**src/rtl/score_pkg.sv**
```systemverilog
// score_pkg: shared definitions for the reaction-time datapath.
// Used by the reaction-time counter, the score register bank and the display.
package score_pkg;

    // Default bit width of one reaction time
    localparam int SCORE_WIDTH = 13;

    // Default number of history entries kept by the score register bank
    localparam int SCORE_DEPTH = 8;

    // One reaction-time value at the default width
    typedef logic [SCORE_WIDTH-1:0] rt_t;

endpackage : score_pkg

```
**src/rtl/score_min_tracker.sv**
```systemverilog
// score_min_tracker: running all-time minimum of loaded reaction times.
// Best only ever decreases between flushes. Overwriting the history entry
// that holds the minimum does not raise it again.
// Built only when MIN_TRACK_EN is defined (see score_register_bank).
module score_min_tracker #(
    parameter int WIDTH = 13
) (
    input  logic             clk_i,
    input  logic             rst_ni,
    input  logic             clear_i,
    input  logic             load_i,
    input  logic [WIDTH-1:0] in_i,
    output logic [WIDTH-1:0] best_o,
    output logic             best_valid_o
);

    logic [WIDTH-1:0] best_q, best_d;
    logic             valid_q, valid_d;

    // Next-state: flush on clear, take a strictly smaller (or first) value on load
    always_comb begin
        best_d  = best_q;
        valid_d = valid_q;
        if (clear_i) begin
            best_d  = '0;
            valid_d = 1'b0;
        end else if (load_i) begin
            if (!valid_q || (in_i < best_q)) begin
                best_d = in_i;
            end else begin
                best_d = best_q;
            end
            valid_d = 1'b1;
        end else begin
            best_d  = best_q;
            valid_d = valid_q;
        end
    end

    // State register with asynchronous active-low reset
    always_ff @(posedge clk_i or negedge rst_ni) begin
        if (!rst_ni) begin
            best_q  <= '0;
            valid_q <= 1'b0;
        end else begin
            best_q  <= best_d;
            valid_q <= valid_d;
        end
    end

    assign best_o       = best_q;
    assign best_valid_o = valid_q;

endmodule : score_min_tracker

```
**src/rtl/score_register_bank.sv**
```systemverilog
// score_register_bank: circular history of reaction times.
// Stores each loaded value into a DEPTH-entry ring, exposing the newest entry,
// a registered indexed read (0 = newest), occupancy and a running minimum.
// When full, a new load silently overwrites the oldest entry.
// Optional feature macro: MIN_TRACK_EN builds the Best/BestValid tracker;
// without it Best and BestValid are tied to 0.
module score_register_bank
    import score_pkg::*;
#(
    parameter int WIDTH = SCORE_WIDTH,
    parameter int DEPTH = SCORE_DEPTH,
    localparam int PTR_W = $clog2(DEPTH),
    localparam int CNT_W = $clog2(DEPTH + 1)
) (
    input  logic             Clock,
    input  logic             CLRN,
    input  logic [WIDTH-1:0] In,
    input  logic             Load,
    input  logic             Clear,
    input  logic [PTR_W-1:0] RdIdx,
    output logic [WIDTH-1:0] RdData,
    output logic [WIDTH-1:0] Latest,
    output logic [CNT_W-1:0] Count,
    output logic             Full,
    output logic [WIDTH-1:0] Best,
    output logic             BestValid
);

    // One extra bit so wp + DEPTH - 1 - RdIdx never overflows
    localparam int               SUM_W     = CNT_W + 1;
    localparam logic [PTR_W-1:0] WP_LAST   = PTR_W'(DEPTH - 1);
    localparam logic [CNT_W-1:0] CNT_MAX   = CNT_W'(DEPTH);
    localparam logic [SUM_W-1:0] SUM_DEPTH = SUM_W'(DEPTH);
    localparam logic [SUM_W-1:0] SUM_OFS   = SUM_W'(DEPTH - 1);

    logic [WIDTH-1:0] mem_q [DEPTH];
    logic [WIDTH-1:0] mem_d [DEPTH];
    logic [PTR_W-1:0] wp_q, wp_d;
    logic [CNT_W-1:0] count_q, count_d;
    logic [WIDTH-1:0] rddata_q, rddata_d;
    logic [WIDTH-1:0] latest_q, latest_d;
    logic             full_q, full_d;

    logic [SUM_W-1:0] rd_sum_s;
    logic [PTR_W-1:0] rd_ptr_s;
    logic             rd_valid_s;

    // Map a newest-relative index onto a ring slot; DEPTH need not be a power of 2
    always_comb begin
        rd_sum_s = SUM_W'(wp_q) + SUM_OFS - SUM_W'(RdIdx);
        if (rd_sum_s >= SUM_DEPTH) begin
            rd_ptr_s = PTR_W'(rd_sum_s - SUM_DEPTH);
        end else begin
            rd_ptr_s = PTR_W'(rd_sum_s);
        end
        rd_valid_s = (CNT_W'(RdIdx) < count_q);
    end

    // Next-state for ring, pointer, occupancy and read port; Clear beats Load
    always_comb begin
        mem_d    = mem_q;
        wp_d     = wp_q;
        count_d  = count_q;
        rddata_d = rddata_q;
        latest_d = latest_q;
        if (Clear) begin
            for (int i = 0; i < DEPTH; i++) begin
                mem_d[i] = '0;
            end
            wp_d     = '0;
            count_d  = '0;
            rddata_d = '0;
            latest_d = '0;
        end else begin
            // Read uses pre-edge state, so a same-edge load is not yet visible
            if (rd_valid_s) begin
                rddata_d = mem_q[rd_ptr_s];
            end else begin
                rddata_d = '0;
            end
            if (Load) begin
                mem_d[wp_q] = In;
                latest_d    = In;
                if (wp_q == WP_LAST) begin
                    wp_d = '0;
                end else begin
                    wp_d = wp_q + PTR_W'(1);
                end
                if (count_q == CNT_MAX) begin
                    count_d = count_q;
                end else begin
                    count_d = count_q + CNT_W'(1);
                end
            end else begin
                wp_d    = wp_q;
                count_d = count_q;
            end
        end
        full_d = (count_d == CNT_MAX);
    end

    // State registers with asynchronous active-low reset
    always_ff @(posedge Clock or negedge CLRN) begin
        if (!CLRN) begin
            mem_q    <= '{default: '0};
            wp_q     <= '0;
            count_q  <= '0;
            rddata_q <= '0;
            latest_q <= '0;
            full_q   <= 1'b0;
        end else begin
            mem_q    <= mem_d;
            wp_q     <= wp_d;
            count_q  <= count_d;
            rddata_q <= rddata_d;
            latest_q <= latest_d;
            full_q   <= full_d;
        end
    end

    assign RdData = rddata_q;
    assign Latest = latest_q;
    assign Count  = count_q;
    assign Full   = full_q;

`ifdef MIN_TRACK_EN
    score_min_tracker #(
        .WIDTH (WIDTH)
    ) u_min_tracker (
        .clk_i        (Clock),
        .rst_ni       (CLRN),
        .clear_i      (Clear),
        .load_i       (Load),
        .in_i         (In),
        .best_o       (Best),
        .best_valid_o (BestValid)
    );
`else
    assign Best      = '0;
    assign BestValid = 1'b0;
`endif

endmodule : score_register_bank

```
**config.mk**
```make
export PLATFORM = asap7
export DESIGN_NAME = score_register_bank
export DESIGN_NICKNAME = d
export VERILOG_FILES = /design/src/rtl/score_pkg.sv /design/src/rtl/score_min_tracker.sv /design/src/rtl/score_register_bank.sv
export SDC_FILE = /design/constraint.sdc
export NUM_CORES = 1
export LEC_CHECK = 0
export BUFFER_PORTS_ARGS = -buffer_cell BUFx4_ASAP7_75t_R
export CAP_MARGIN = 25
export CORE_MARGIN = 1.5
export CORE_UTILIZATION = 30
export CORNER = TC
export DETAILED_ROUTE_END_ITERATION = 10
export GPL_ROUTABILITY_DRIVEN = 0
export PLACE_DENSITY_LB_ADDON = 0.15
export SLEW_MARGIN = 15
export SYNTH_ARGS = -nofsm -noshare
export SYNTH_HDL_FRONTEND = slang
export SYNTH_SLANG_ARGS = --single-unit
export TNS_END_PERCENT = 50
```
**constraint.sdc**
```tcl
# times in ps, capacitances in fF
create_clock -name Clock -period 430 [get_ports Clock]
set_clock_uncertainty 20 [all_clocks]
set_input_delay 0 -clock Clock [delete_from_list [all_inputs] [get_ports Clock]]
set_output_delay 0 -clock Clock [all_outputs]
set_load 1 [all_outputs]
```
**After elaboration in Yosys (flattened, before gate mapping)**

Cells that the tools add are included.

- Bits in registers: 138
- Output and inout bits: 45
- Word-level logic and storage cells: 49

- $lt $le $gt $ge: 5
- Reduce and logical (&&, ||, !) cells: 2
- Multiplexer cells: 19
- Add/subtract/negate cells: 5
- Bitwise gates (word level): 2
- Equal/unequal tests: 3

Operators with widths:

| kind | count |
|---|---|
| $mux 104 | 2 |
| $bwmux 104 | 1 |
| $mux 13 | 7 |
| $bmux 13 s3 | 1 |
| $demux 13 s3 | 1 |
| $mux 3 | 4 |
| $mux 4 | 3 |
| $eq 4x4->1 const B | 2 |
| $ge 4x4->1 const B | 2 |
| $not 3->4 | 2 |
| $ge 5x4->1 const B | 1 |
| $sub 4x3->5 | 1 |
| $add 3x3->4 const B | 1 |
| $add 4x1->4 const B | 1 |
| $lt 3x4->1 | 1 |
| $lt 4x1->1 const B | 1 |
| $add 3x1->3 const B | 1 |
| $eq 3x3->1 const B | 1 |
| $sub 3x1->3 const B | 1 |
| $reduce_bool 2->1 | 1 |
| $logic_and 1x1->1 | 1 |

**Depth between registers and ports, before layout**

- Depth after elaboration: 10
- Depth in mapped cells: 9
- Depth with buffers taken out: 7

**Least setup slack after synthesis**

Ideal clock, no wire load.

- Path type: reg2reg
- Start: register wp_q[1]
- End: register rddata_q[10], in the netlist RdData[10]
- Slack: 52.2 ps
- Cell stages (with the launch flop): 9
- Period minus slack after synthesis: 377.8 ps
- Data arrival time: 349.4 ps
- Cell sequence: DFFASRHQNx1 -> INVx1 -> FAx1 -> INVx1 -> BUFx2 -> BUFx2 -> OA211x2 -> OA21x2 -> OA21x2

- Cells in the longest elaborated chain, start to end: 10
- Elaborated cells on any way between the ends: 11
- Classes of those cells: add/sub: 3; order compare: 1; mux: 6; bitwise: 1

RTL lines:

| item | RTL line | text |
|---|---|---|
| start, declared | score_register_bank.sv:38 | `logic [PTR_W-1:0] wp_q, wp_d;` |
| start signal, assigned | score_register_bank.sv:113 | `wp_q <= wp_d;` |
| $add 3x3->4 (*) | score_register_bank.sv:50 | `rd_sum_s = SUM_W'(wp_q) + SUM_OFS - SUM_W'(RdIdx);` |
| $sub 4x3->5 (*) | score_register_bank.sv:50 |  |
| $ge 5x4->1 or $sub 3x1->3 (tied branches) | score_register_bank.sv:51, score_register_bank.sv:52 |  |
| $mux 3 (*) | score_register_bank.sv:51 | `if (rd_sum_s >= SUM_DEPTH) begin` |
| $not 3->4 (implied by the code) (*) | score_register_bank.sv:77 | `rddata_d = mem_q[rd_ptr_s];` |
| $bmux 13 s3 (*) | score_register_bank.sv:77 |  |
| $mux 13 (implied by the code) (*) (2 in a row) | score_register_bank.sv:77 |  |
| $mux 13 (*) | score_register_bank.sv:76 | `if (rd_valid_s) begin` |
| $mux 13 (*) | score_register_bank.sv:66 | `if (Clear) begin` |
| net rddata_d[10] | score_register_bank.sv:40 | `logic [WIDTH-1:0] rddata_q, rddata_d;` |
| end signal, assigned | score_register_bank.sv:115 | `rddata_q <= rddata_d;` |
| end, declared | score_register_bank.sv:40 |  |

Mark *: on every way through the listed nets, which the timed path passes. The rest lies on a longest branch. The select of a mux whose other input is x is not followed.
A chain may end at the register's enable or synchronous reset.

**Worst setup path in the final report**

- Start: register wp_q[1]
- End: register rddata_q[11], in the netlist RdData[11]

The elaborated chain is that of the path after synthesis.

==> results by group <==
Place
  – Buffers on Ports: 50
  – Final HPWL DP: 1.59 mm
  – Setup WS pre-CTS: 36.2 ps

Final layout
  – Total inserted antenna cells: 0
  – Layout Nets: 878
  – Layout cell share with drive strength beyond 1: 28.2%
  – Final core utilization: 37.6%
  – Layout fillers: 1543
  – Area delta synth->final: 23.3%
  – Multi-input gate area in the final layout: 37.9 sq um
  – Storage element area: 52.3 sq um

Power and ir drop
  – Sw power: 0.282 mW
  – Clock share of power: 46.4%
  – PD cells: 6600 nW/um^2
  – Overall Power: 0.800 mW
  – Max IR drop VDD: 2850 uV
  – Switching portion of total power: 35.3%
  – Combinational share of power: 24.1%
  – P_leak: 78.6 nW
  – Int Pwr: 0.518 mW
  – Reg power frac: 29.5%

Die
  – Initial core utilization: 30.5%
  – Die span in x: 21.1 um
  – Cell Rows: 66
  – Boundary Pins: 65
  – Die area: 446 sq um
  – Die span in y: 21.1 um
  – Core area: 322 sq um

Synth
  – Post-synth top flop: DFFASRHQNx1
  – Synth Warn #: 1
  – Yosys reg bits: 138
  – Yosys top cell area share: 53.1%
  – Leading area contributor after synthesis: DFFASRHQNx1
  – Post-synthesis sequential area ratio: 53.1%
  – Synth Instances: 607
  – Asr flop ratio synth: 100%
  – Top post-synthesis cells by area: DFFASRHQNx1, OAI22x1, AND3x1, NAND2x1, BUFx2
  – Average cell area after synthesis: 0.162 sq um
  – Most common cell in the synthesized netlist: DFFASRHQNx1
  – Cell variety after synth: 30
  – Synth cell count leaders: DFFASRHQNx1, OAI22x1, INVx1
  – Mapped Area: 98.4 sq um

Run
  – MaxCap Viol Count: 0

Critical path
  – Worst r2r path cells: 8
  – Worst r2r dst: RdData[11]
  – Critical path startpoint category: register
  – FF-to-FF setup slack: 28 ps
  – Max FO, Critical Path: 39
  – Worst EP arrival: 446 ps
  – CP Capture Point: RdData[11]
  – CP startpoint: wp_q[1]
  – Reg2Reg Launch Point: wp_q[1]
  – Crit path required time: 475 ps
  – Worst setup EP type: register
  – Kind of critical path: register to register

Clock network
  – CTS Root Cell: BUFx4
  – Clock latency at the later pin of the worst-skew pair: 86 ps
  – H-tree depth: 4
  – Worst-path clk slew: 15 ps
  – Num CTS Buffers: 17
  – Worst-case clock buffer depth: 2
  – Sink Count: 138
  – TritonCTS clock tree: done
  – Setup Fix Bufs, Post-CTS: 0

STA
  – Fin crit period: 402 ps
  – Setup TNS: 0 ps
  – F_max: 2.49 GHz
  – Final WS setup: 28.2 ps
  – Final Cycle Share: 93.4%
  – Setup violations, final: 0
  – Slew Limit Fails: 0
  – Final Hold Vio Count: 0
  – Worst Max-Slew Pin Slew: 209 ps
  – Rel. slew slack: 34.6%
  – Worst hold slack: 2.89 ps
  – RSZ-0062 raised after global routing: false

Detailed routing
  – Antenna-violating nets left: 0
  – M3 wire length: 1.23 mm
  – Highest metal used: M5
  – WL per Instance: 2.27 um
  – DRC: 0
  – DR WL M4: 134 um
  – Via count: 6841
  – WL M2: 867 um
  – Initial DRT Pass Iterations: 4
  – Detailed Route WL: 2.28 mm
  – DR iter-0 viols: 172
  – Via-to-Cell Ratio: 6.83

Global routing
  – GRT Residual Overflow: 0
  – Global-route wire length before repair: 3.59 mm
  – Largest net degree at the start of global routing: 103
  – Vias in the first global route: 6594
  – All-layer global routing usage: 6.26%

Outcome
  – Outcome: finished clean

Worst hold path
  – Hold Crit Class: input pin to async pin
-- power groups by stage --
stage | clock [mW] | combinational (mW) | sequential (mW)
after floorplan | 0 | 0.152 | 0.240
after global placement | 0 | 0.179 | 0.241
after detailed placement | 0 | 0.180 | 0.242
after CTS | 0.379 | 0.193 | 0.236
after global routing | 0.390 | 0.204 | 0.236
final | 0.372 | 0.193 | 0.236
-- layout by cell type (no fill, tap or decap), types with 2 or more instances in the layout --
cell type    Yosys  layout
OAI22x1         91      91
AOI21x1          2       2
INVx6            0       3
OR4x1           13      13
BUFx6f           3       4
OR3x1            8       8
NAND2x1         42      42
OA21x2          26      26
BUFx3           10       9
OA211x2         27      27
BUFx10           0      20
DFFASRHQNx1    138     138
BUFx4            0      51
TIEHIx1          1     138
MAJx2            2       2
AO21x1           6       6
BUFx2           49      83
AO32x1          13      13
XNOR2x2          4       4
INVx5            0       2
INVx4            0       3
TIELOx1          1      14
INVx3            0       3
AND3x1          57      57
NOR2x1          15      15
OAI21x1         21      21
OR2x2            4       4
INVx1           64      64
-- repair_timing --
action,in CTS,in global routing
hold buffers,82,0
hold endpoints to repair,276,0
resized for setup,0,0
-- registers in the layout, indices dropped and copies added (netlist names) --
signal / count
wp_q: 3
Full: 1
Count: 4
Latest: 13
mem_q: 104
RdData: 13
-- through the flow --
stage | instance area, sq um | std cells
after floorplan | 105 | 757
after global placement | 110 | 888
after detailed placement | 110 | 888
after CTS | 121 | 1002
after global routing | 121 | 1002
final | 121 | 1002
-- critical path: stages (launching register included) --
cell         delay, ps
DFFASRHQNx1         77
INVx1               39
FAx1                78
INVx1               22
BUFx6f              34
AND3x1              26
OR4x1               40
NOR2x1              11
OA21x2              24
-- worst min path at each step --
stage | startpoint | end | slack [ps] | depth (start not counted)
after floorplan | CLRN | Count[0] | -41 | 0
after global routing | RdIdx[2] | RdData[12] | 4 | 5
after global placement | CLRN | Latest[0] | 3 | 1
final | CLRN | Latest[0] | 3 | 6
after detailed placement | CLRN | Latest[0] | 3 | 1
after CTS | Clear | Count[2] | 2 | 7
-- kinds of logic after synthesis --
family                     after synthesis  synth area share [%]
other                                    2                0.0889
buffers and inverters                  130                  8.22
xor gates and xnor gates                 6                 0.992
adders and majority gates                3                 0.474
DFF                                    138                  53.1
AOI/OAI and AO/OA                      186                  24.2
and+or+nand+nor                        142                  12.9
-- metal layers --
layer	global-route usage, %	vias to the layer above
M5	1.37	0
M2	13.6	4005
M1	-	2471
M7	0	-
M6	0	0
M3	13.6	314
M4	1.64	51
-- area by class of cell --
cell class | instances | share of cell area (%)
Multi-Input combinational cell | 337 | 31.3
Tie cell | 152 | 5.48
Sequential cell | 138 | 43.1
Clock buffer | 21 | 3.34
Timing Repair Buffer | 146 | 10.4
Inverter | 65 | 2.35
Clock inverter | 11 | 0.853
Tap cell | 132 | 3.17
(Power assumes the default switching activity.)
